--- config.mk ---
export PLATFORM = ihp-sg13g2
export DESIGN_NAME = axis_mash
export DESIGN_NICKNAME = d
export VERILOG_FILES = /design/src/rtl/axis_mash.sv
export SDC_FILE = /design/constraint.sdc
export NUM_CORES = 1
export LEC_CHECK = 0
export BUFFER_PORTS_ARGS = -buffer_cell sg13g2_buf_2
export CAP_MARGIN = 20
export CORE_ASPECT_RATIO = 0.8
export CORE_MARGIN = 20
export CORE_UTILIZATION = 50
export DETAILED_ROUTE_END_ITERATION = 8
export PLACE_DENSITY = 0.7
export SLEW_MARGIN = 25
export SYNTH_ARGS = -nofsm -noshare
export SYNTH_HDL_FRONTEND = slang
export SYNTH_SLANG_ARGS = --single-unit
--- constraint.sdc ---
create_clock -name aclk -period 3.8 [get_ports aclk]
set_input_delay 0.76 -clock aclk [delete_from_list [all_inputs] [get_ports aclk]]
set_output_delay 0.76 -clock aclk [all_outputs]
set_load 0.01 [all_outputs]
--- src/rtl/axis_mash.sv ---
// axis_mash: MASH sigma-delta modulator, ORDER cascaded stages, AXI-Stream in/out.
// Optional dither LFSR on stage-1 carry-in, enabled by macro AXIS_MASH_DITHER_EN.
module axis_mash #(
  parameter  int WIDTH = 16,
  parameter  int ORDER = 2,
  localparam int OUT_W = ORDER + 1
) (
  input  logic                    aclk,
  input  logic                    arst_n,
  input  logic [WIDTH-1:0]        s_axis_data_tdata,
  input  logic                    s_axis_data_tvalid,
  output logic                    s_axis_data_tready,
  output logic signed [OUT_W-1:0] m_axis_data_tdata,
  output logic [WIDTH-1:0]        m_axis_data_terror,
  output logic                    m_axis_data_tvalid,
  input  logic                    m_axis_data_tready
);

  logic             en;
  logic             d;
  logic [WIDTH-1:0] e_q [ORDER];
  logic [WIDTH-1:0] e_d [ORDER];
  logic [ORDER-1:0] c_d;
  logic signed [OUT_W-1:0] y_d;

  assign s_axis_data_tready = !m_axis_data_tvalid || m_axis_data_tready;
  assign en = s_axis_data_tvalid && s_axis_data_tready;

`ifdef AXIS_MASH_DITHER_EN
  logic [31:0] lfsr_q;
  assign d = lfsr_q[0];

  // Galois LFSR x^32+x^22+x^2+x+1, one step per accepted sample
  always_ff @(posedge aclk or negedge arst_n) begin
    if (!arst_n) begin
      lfsr_q <= 32'h0000_0001;
    end else if (en) begin
      lfsr_q <= {1'b0, lfsr_q[31:1]} ^
                (lfsr_q[0] ? 32'h8020_0003 : 32'h0);
    end
  end
`else
  assign d = 1'b0;
`endif

  // Cascade of accumulators, each fed by the new residue of the one before
  always_comb begin
    logic [WIDTH:0]   sum;
    logic [WIDTH-1:0] prev;
    e_d  = '{default: '0};
    c_d  = '0;
    sum  = {1'b0, e_q[0]} + {1'b0, s_axis_data_tdata} +
           {{WIDTH{1'b0}}, d};
    c_d[0] = sum[WIDTH];
    e_d[0] = sum[WIDTH-1:0];
    prev   = sum[WIDTH-1:0];
    for (int i = 1; i < ORDER; i++) begin
      sum    = {1'b0, e_q[i]} + {1'b0, prev};
      c_d[i] = sum[WIDTH];
      e_d[i] = sum[WIDTH-1:0];
      prev   = sum[WIDTH-1:0];
    end
  end

  // Residue registers advance only on an accepted sample
  always_ff @(posedge aclk or negedge arst_n) begin
    if (!arst_n) begin
      for (int i = 0; i < ORDER; i++) e_q[i] <= '0;
    end else if (en) begin
      for (int i = 0; i < ORDER; i++) e_q[i] <= e_d[i];
    end
  end

  generate
    if (ORDER < 1 || ORDER > 3) begin : g_bad
      $error("axis_mash: ORDER must be in 1..3");
    end
    if (ORDER == 1) begin : g_o1
      assign y_d = {1'b0, c_d[0]};
    end else if (ORDER == 2) begin : g_o2
      logic c2_p;
      // Previous stage-2 carry for the first difference
      always_ff @(posedge aclk or negedge arst_n) begin
        if (!arst_n) c2_p <= 1'b0;
        else if (en) c2_p <= c_d[1];
      end
      assign y_d = $signed({2'b0, c_d[0]}) +
                   $signed({2'b0, c_d[1]}) -
                   $signed({2'b0, c2_p});
    end else begin : g_o3
      logic c2_p;
      logic c3_p;
      logic c3_pp;
      // Carry history for first and second differences
      always_ff @(posedge aclk or negedge arst_n) begin
        if (!arst_n) begin
          c2_p  <= 1'b0;
          c3_p  <= 1'b0;
          c3_pp <= 1'b0;
        end else if (en) begin
          c2_p  <= c_d[1];
          c3_p  <= c_d[2];
          c3_pp <= c3_p;
        end
      end
      assign y_d = $signed({3'b0, c_d[0]}) +
                   $signed({3'b0, c_d[1]}) -
                   $signed({3'b0, c2_p}) +
                   $signed({3'b0, c_d[2]}) -
                   $signed({2'b0, c3_p, 1'b0}) +
                   $signed({3'b0, c3_pp});
    end
  endgenerate

  // Output register: load on accept, drop valid when drained without refill
  always_ff @(posedge aclk or negedge arst_n) begin
    if (!arst_n) begin
      m_axis_data_tdata  <= '0;
      m_axis_data_terror <= '0;
      m_axis_data_tvalid <= 1'b0;
    end else if (en) begin
      m_axis_data_tdata  <= y_d;
      m_axis_data_terror <= e_d[ORDER-1];
      m_axis_data_tvalid <= 1'b1;
    end else if (m_axis_data_tready) begin
      m_axis_data_tvalid <= 1'b0;
    end
  end

endmodule

==> results of run 1 <==
==> metal layers <==
| layer | track usage (%) | vias up |
|---|---|---|
| Metal5 | 0 | - |
| Metal4 | 0 | 0 |
| Metal3 | 11.0 | 29 |
| Metal2 | 14.1 | 1206 |
| Metal1 | - | 1468 |
==> critical path, stage by stage <==
cell      delay [ns]
buf_2           0.10
a22oi_1         0.23
nor3_2          0.11
o21ai_1         0.19
nand4_1         0.31
nand2_1         0.10
xor2_1          0.21
o21ai_1         0.10
o21ai_1         0.26
a21o_2          0.21
a221oi_1        0.10
or3_1           0.20
o21ai_1         0.15
a221oi_1        0.11
buf_1           0.16
nor4_2          0.15
or4_1           0.12
==> through the flow <==
step	instance area, um^2	cells	setup WS (ns)	hold slack (ns)	utilization (%)
floorplan	5800	412	0.682	0.260	-
global placement	5780	428	0.294	0.276	53.1
detailed placement	5780	428	0.173	0.276	53.1
CTS	5930	440	0.411	0.291	54.5
global route	5930	440	0.160	0.311	54.5
finish	5930	440	0.354	0.285	54.5
==> Yosys cell counts <==
library cell | count | area (um^2)
nand2_1 | 47 | 341
xnor2_1 | 47 | 682
dfrbpq_1 | 37 | 1810
o21ai_1 | 37 | 336
nor2_1 | 33 | 240
buf_1 | 22 | 160
inv_1 | 18 | 98.0
a21oi_1 | 16 | 145
nor3_1 | 14 | 127
a221oi_1 | 13 | 189
xor2_1 | 13 | 189
and2_1 | 10 | 90.7
nand4_1 | 10 | 109
buf_4 | 9 | 131
and3_1 | 8 | 102
nand2b_1 | 8 | 72.6
nand3_1 | 8 | 72.6
or2_1 | 8 | 72.6
mux2_1 | 7 | 127
a21o_1 | 6 | 76.2
a22oi_1 | 6 | 65.1
buf_8 | 6 | 142
nor2b_1 | 5 | 45.4
nor2_2 | 4 | 43.5
nand3b_1 | 3 | 38.1
nor3_2 | 3 | 49.0
or3_1 | 3 | 38.1
or3_2 | 3 | 43.5
nor4_2 | 2 | 43.5
a21o_2 | 1 | 14.5
buf_16 | 1 | 45.4
nand2_2 | 1 | 10.9
nand2b_2 | 1 | 14.5
or4_1 | 1 | 14.5
or4_2 | 1 | 16.3
==> final cells by class <==
cell class	instances	area (um^2)	area share, %
clock buffer	9	131	2.20
clock inverter	3	16.3	0.275
inverter	18	98.0	1.65
multi-input combinational	319	3410	57.5
sequential	37	1810	30.6
timing repair buffer	54	464	7.83
==> worst max path at each step <==
stage | to | slack, ns | cells past startpoint
2_1_floorplan | m_axis_data_tdata[0]$_DFFE_PN0P_ | 0.68 | 18
3_3_place_gp | m_axis_data_tdata[0]$_DFFE_PN0P_ | 0.29 | 17
3_5_place_dp | m_axis_data_tdata[0]$_DFFE_PN0P_ | 0.17 | 16
4_1_cts | m_axis_data_tdata[0]$_DFFE_PN0P_ | 0.41 | 16
5_1_grt | m_axis_data_tdata[0]$_DFFE_PN0P_ | 0.16 | 16
6_report | m_axis_data_tdata[0]$_DFFE_PN0P_ | 0.35 | 17
==> state kept, by name (all words and copies together), names as in the netlist <==
register and flops:
e_q 32, m_axis_data_tdata 3, m_axis_data_tvalid 1, g_o2.c2_p 1
==> cells by family (layout without fill, tap and decap cells) <==
logic type,Yosys count,in the layout,share of synthesized area [%]
buf+inv,56,84,9.93
xor+xnor,60,60,15.0
simple gates,173,173,27.3
compound gates,79,79,14.2
mux,7,7,2.19
flops,37,37,31.3
==> reports/metrics.yaml, run 1 <==
sta:
  drv_fanout: 0
  period_needed_ns: 3.45
  setup-tns-final_ns: 0
  tightest_slew_ns: 0.305
  fin_crit_sh_pct: 90.7
  rsz0062_at_grt: "false"
  finClkSkew_ns: 0.00949
  slew_violations: 0
  max_freq_mhz: 290
  finalSetupViolCount: 0
  relSlewSlack_pct: 87.9
  hold_viol: 0
cts:
  tritoncts: "built"
  postCtsSetupBuffers: 0
  cts_buffer_depth: 2
  clock_latency_ns: 0.23
  cts.clk_slew.worst_paths_ns: 0.04
  cts-root-buf: "buf_4"
  cts_made_buffers: 9
  ctsHoldBuffers: 0
  clkSinkCount: 37
  cts_resized: 0
  h-tree-depth: 3
finish:
  drive_above_1_share_pct: 14.8
  layout_common_cells: "nand2_1 (47), xnor2_1 (47), buf_2 (40), o21ai_1 (37), dfrbpq_1 (37)"
  layout.nets: 459
  n_fill_cell: 638
  num_antenna_cells: 0
  synthToLayoutAreaGrowth_pct: 2.32
floorplanning:
  fp.dieH_um: 136
  die_w_um: 160
  taps: 0
  ioPinCount: 41
  core-area_um2: 10900
  die_area_um2: 21900
  initial_core_util_pct: 53.2
  num_rows: 24
routing:
  vias: 2703
  remaining_drc_errors: 0
  top_layer: "Metal4"
  routed_wl_um: 9810
  dr.pass1.iters: 4
  routedLengthmetal2_um: 4790
  drt_iter0_markers: 105
  dr_wl_metal4_um: 159
  ant_nets: 0
  via_per_inst: 6.14
  wl_per_cell_um: 22.3
  route.metal3.wl_um: 4860
placement:
  port_buffers: 40
  post-dp-hpwl_um: 7780
  place_congestion: 0.513
setup_path:
  crit_type: "input port to flop"
  reg2reg_from: "e_q[17]$_DFFE_PN0P_"
  rrSetupSlack_ns: 0.74
  crit_arrival_ns: 3.56
  cp.required_ns: 3.92
  r2r-end: "m_axis_data_tdata[0]$_DFFE_PN0P_"
  reg2regPathDepth: 16
  crit_path_end_kind: "flop"
  crit_start: "s_axis_data_tdata[0]"
  crit_path_start_kind: "input port"
  crit_fanout: 8
logic_synthesis:
  synth.distinct_cells: 35
  ys_ff_latch: 37
  syn_inst: 412
  seq_area_frac_synth_pct: 31.3
  yosysWarningCount: 1
  syn_avg_cell_area_um2: 14.1
  synthesis.area_um2: 5800
  synth_nets: 432
global_routing:
  antenna_found_initial: 0
  grt_max_degree: 9
  grt-ovfl-total: 0
  first_global_vias: 2797
  grt_use_total_pct: 6.17
  grt_pass1_wl_um: 15800
hold_path:
  whs_endpoint: "e_q[29]$_DFFE_PN0P_"
  min-delay-start: "e_q[29]$_DFFE_PN0P_"
  whs_path_depth: 1
  worstHoldPathType: "flop to flop"
job:
  cap_violations: 0
status:
  outcome: "finished, final reports clean"
Power of run 1 is left out: the tool's default activity adds up to more than one toggle a clock period on the data nets, which glitch-free logic cannot reach.
==> inputs of run 2 (changes only) <==
--- a/config.mk
+++ b/config.mk
@@ -11,6 +11,7 @@
 export CORE_MARGIN = 20
 export CORE_UTILIZATION = 50
 export DETAILED_ROUTE_END_ITERATION = 8
+export GPL_ROUTABILITY_DRIVEN = 0
 export PLACE_DENSITY = 0.7
 export SLEW_MARGIN = 25
 export SYNTH_ARGS = -nofsm -noshare
==> constraint.sdc (replaced) <==
create_clock -name aclk -period 3.4 [get_ports aclk]
set_input_delay 0.68 -clock aclk [delete_from_list [all_inputs] [get_ports aclk]]
set_output_delay 0.68 -clock aclk [all_outputs]
set_load 0.01 [all_outputs]
==> run 2 against run 1 <==
Setup slack worse by 0.11 ns. Critical path depth stayed put. First-iteration DRC count is 70% higher. Critical path type unchanged.
==> reports/metrics.yaml, run 2 (same netlist as run 1, synthesis figures left out) <==
setup_path:
  cp.required_ns: 3.52  # was 3.92 ns
  cp_common_cell: "o21ai_1"  # unchanged
  crit_fanout: 6  # was 8
  crit_path_end_kind: "flop"  # unchanged
  worst_path_dominant_cell_family: "compound AO/OA/AOI/OAI gates"  # unchanged
  cp.buffers_inverters: 2  # unchanged
  slowest_stage: "or3_2"  # was nand4_1
  crit_chain: "buf_2, a22oi_1, or3_2, a22oi_1, o21ai_1, o21ai_1, o21ai_1, a221oi_1, o21ai_1, a21o_2, a221oi_1, or3_1, o21ai_1, a221oi_1, buf_1, nor4_2, or4_1"  # was buf_2, a22oi_1, nor3_2, o21ai_1, nand4_1, nand2_1, xor2_1, o21ai_1, o21ai_1, a21o_2, a221oi_1, or3_1, o21ai_1, a221oi_1, buf_1, nor4_2, or4_1
  crit_type: "input port to flop"  # unchanged
  cp_slowest_stage_delay_ns: 0.24  # was 0.31 ns
  crit_path_start_kind: "input port"  # unchanged
  crit_arrival_ns: 3.28  # was 3.56 ns
global_routing:
  globalRoutemetal3Util_pct: 11.5  # was 11.0%
  antenna_found_initial: 0  # unchanged
  grt-ovfl-total: 0  # unchanged
  grt_pass1_wl_um: 16600  # was 15800 um
  metal4_usage_pct: 0.108  # was 0%
  first_global_vias: 2894  # was 2797
  grt_use_metal2_pct: 15.2  # was 14.1%
  grt_use_total_pct: 6.58  # was 6.17%
  grt_max_degree: 9  # unchanged
  grt-busiest-layer: "Metal2"  # unchanged
placement:
  post-dp-hpwl_um: 8110  # was 7780 um
  dpl_cell_area_um2: 5870  # was 5780 um^2
  dp_slack_ns: -0.0726  # was 0.173 ns
  port_buffers: 40  # unchanged
floorplanning:
  die_w_um: 160  # unchanged
  taps: 0  # unchanged
  fp.dieH_um: 136  # unchanged
  die_area_um2: 21900  # unchanged
  core-area_um2: 10900  # unchanged
  ioPinCount: 41  # unchanged
  initial_core_util_pct: 53.2  # unchanged
  num_rows: 24  # unchanged
cts:
  ctsHoldBuffers: 0  # unchanged
  cts.clk_slew.worst_paths_ns: 0.04  # about the same
  h-tree-depth: 3  # unchanged
  cts_resized: 0  # unchanged
  clock_latency_ns: 0.24  # was 0.23 ns
  cts_buffer_depth: 2  # unchanged
  cts_made_buffers: 9  # unchanged
  tritoncts: "built"  # unchanged
  cts-root-buf: "buf_4"  # unchanged
  clkSinkCount: 37  # unchanged
sta:
  fin_crit_sh_pct: 92.9
  finalSetupViolCount: 0  # unchanged
  tightest_slew_ns: 0.275  # was 0.305 ns
  max_freq_mhz: 317
  slew_violations: 0  # unchanged
  drv_fanout: 0  # unchanged
  setup-tns-final_ns: 0  # unchanged
  hold_viol: 0  # unchanged
  rsz0062_at_grt: "false"  # unchanged
  fin_ws_ns: 0.242  # was 0.354 ns
  finClkSkew_ns: 0.00930  # was 0.00949 ns
  relSlewSlack_pct: 89.0  # was 87.9%
  period_needed_ns: 3.16
finish:
  reg_top3: "e_q x32, m_axis_data_tdata x3"  # unchanged
  finalInstanceArea_um2: 6050  # was 5930 um^2
  layout.nets: 475  # was 459
  layout_common_cells: "nand2_1 (47), xnor2_1 (47), buf_2 (41), o21ai_1 (37), dfrbpq_1 (37)"  # was nand2_1 (47), xnor2_1 (47), buf_2 (40), o21ai_1 (37), dfrbpq_1 (37)
  synthToLayoutAreaGrowth_pct: 4.35  # was 2.32%
  regMostFlops: "e_q"  # unchanged
  drive_above_1_share_pct: 14.5  # was 14.8%
  largest_reg_flops: 32  # unchanged
  fin_util_pct: 55.6  # was 54.5%
  num_antenna_cells: 0  # unchanged
routing:
  dr.pass1.iters: 4  # unchanged
  remaining_drc_errors: 0  # unchanged
  ant_nets: 0  # unchanged
  vias: 2814  # was 2703
  via_per_inst: 6.17  # was 6.14
  routed_wl_um: 10200  # was 9810 um
  drt_iter0_markers: 178  # was 105
  wl_per_cell_um: 22.3  # about the same
status:
  outcome: "finished, final reports clean"  # unchanged
job:
  cap_violations: 0  # unchanged
hold_path:
  worstHoldPathType: "flop to flop"  # unchanged
==> run 2: cell count changes in the layout (fill, tap and decap cells not counted) <==
cell and change:
buf_1 +15, buf_2 +1
==> run 2: what timing repair did <==
| item | 4_1_cts | 5_1_grt |
|---|---|---|
| endpoints found under the hold margin | 0 | 0 |
| setup buffers | 0 | 4 |
| setup endpoints to repair | 0 | 2 |
==> run 2: worst register-to-register path, delay by kind of cell, from the launching register on <==
kind                   cells  stage delay (ns)
AO/OA/AOI/OAI             11             1.71
AND/OR/NAND/NOR            4             0.68
flip-flops                 1             0.25
buffers and inverters      1             0.18
==> run 2: path summary, 6_finish.rpt <==
kind | startpoint | end | slack [ns] | cells past startpoint
setup / recovery | s_axis_data_tdata[0] | m_axis_data_tdata[0]$_DFFE_PN0P_ | 0.24 | 17
hold / removal | e_q[29]$_DFFE_PN0P_ | e_q[29]$_DFFE_PN0P_ | 0.29 | 1
setup reg to reg | e_q[17]$_DFFE_PN0P_ | m_axis_data_tdata[0]$_DFFE_PN0P_ | 0.48 | 16
hold reg to reg | e_q[29]$_DFFE_PN0P_ | e_q[29]$_DFFE_PN0P_ | 0.29 | 1
max in group asynchronous | arst_n | e_q[5]$_DFFE_PN0P_ | 1.98 | 4
min in group asynchronous | arst_n | e_q[9]$_DFFE_PN0P_ | 0.66 | 1
==> run 2: final cells by class <==
cell class | count | area [um^2]
Sequential cell | 37 | 1810
Inverter | 18 | 98.0
Clock inverter | 3 | 16.3
Timing Repair Buffer | 70 | 582
Fill cell | 645 | 4840
Clock buffer | 9 | 131
Multi-Input combinational cell | 319 | 3410
==> run 2: through the flow <==
stage / cells / hold slack (ns)
4_1_cts: 452 / 0.297
2_1_floorplan: 412 / 0.260
3_5_place_dp: 440 / 0.275
5_1_grt: 456 / 0.304
6_report: 456 / 0.294
3_3_place_gp: 440 / 0.276
==> run 2: routing by layer <==
metal,up-vias,routed length [um]
Metal1,1504,-
Metal2,1258,4960
Metal3,52,4910
Metal4,0,291
Metal5,-,0
Power of run 2 is left out for the same reason.
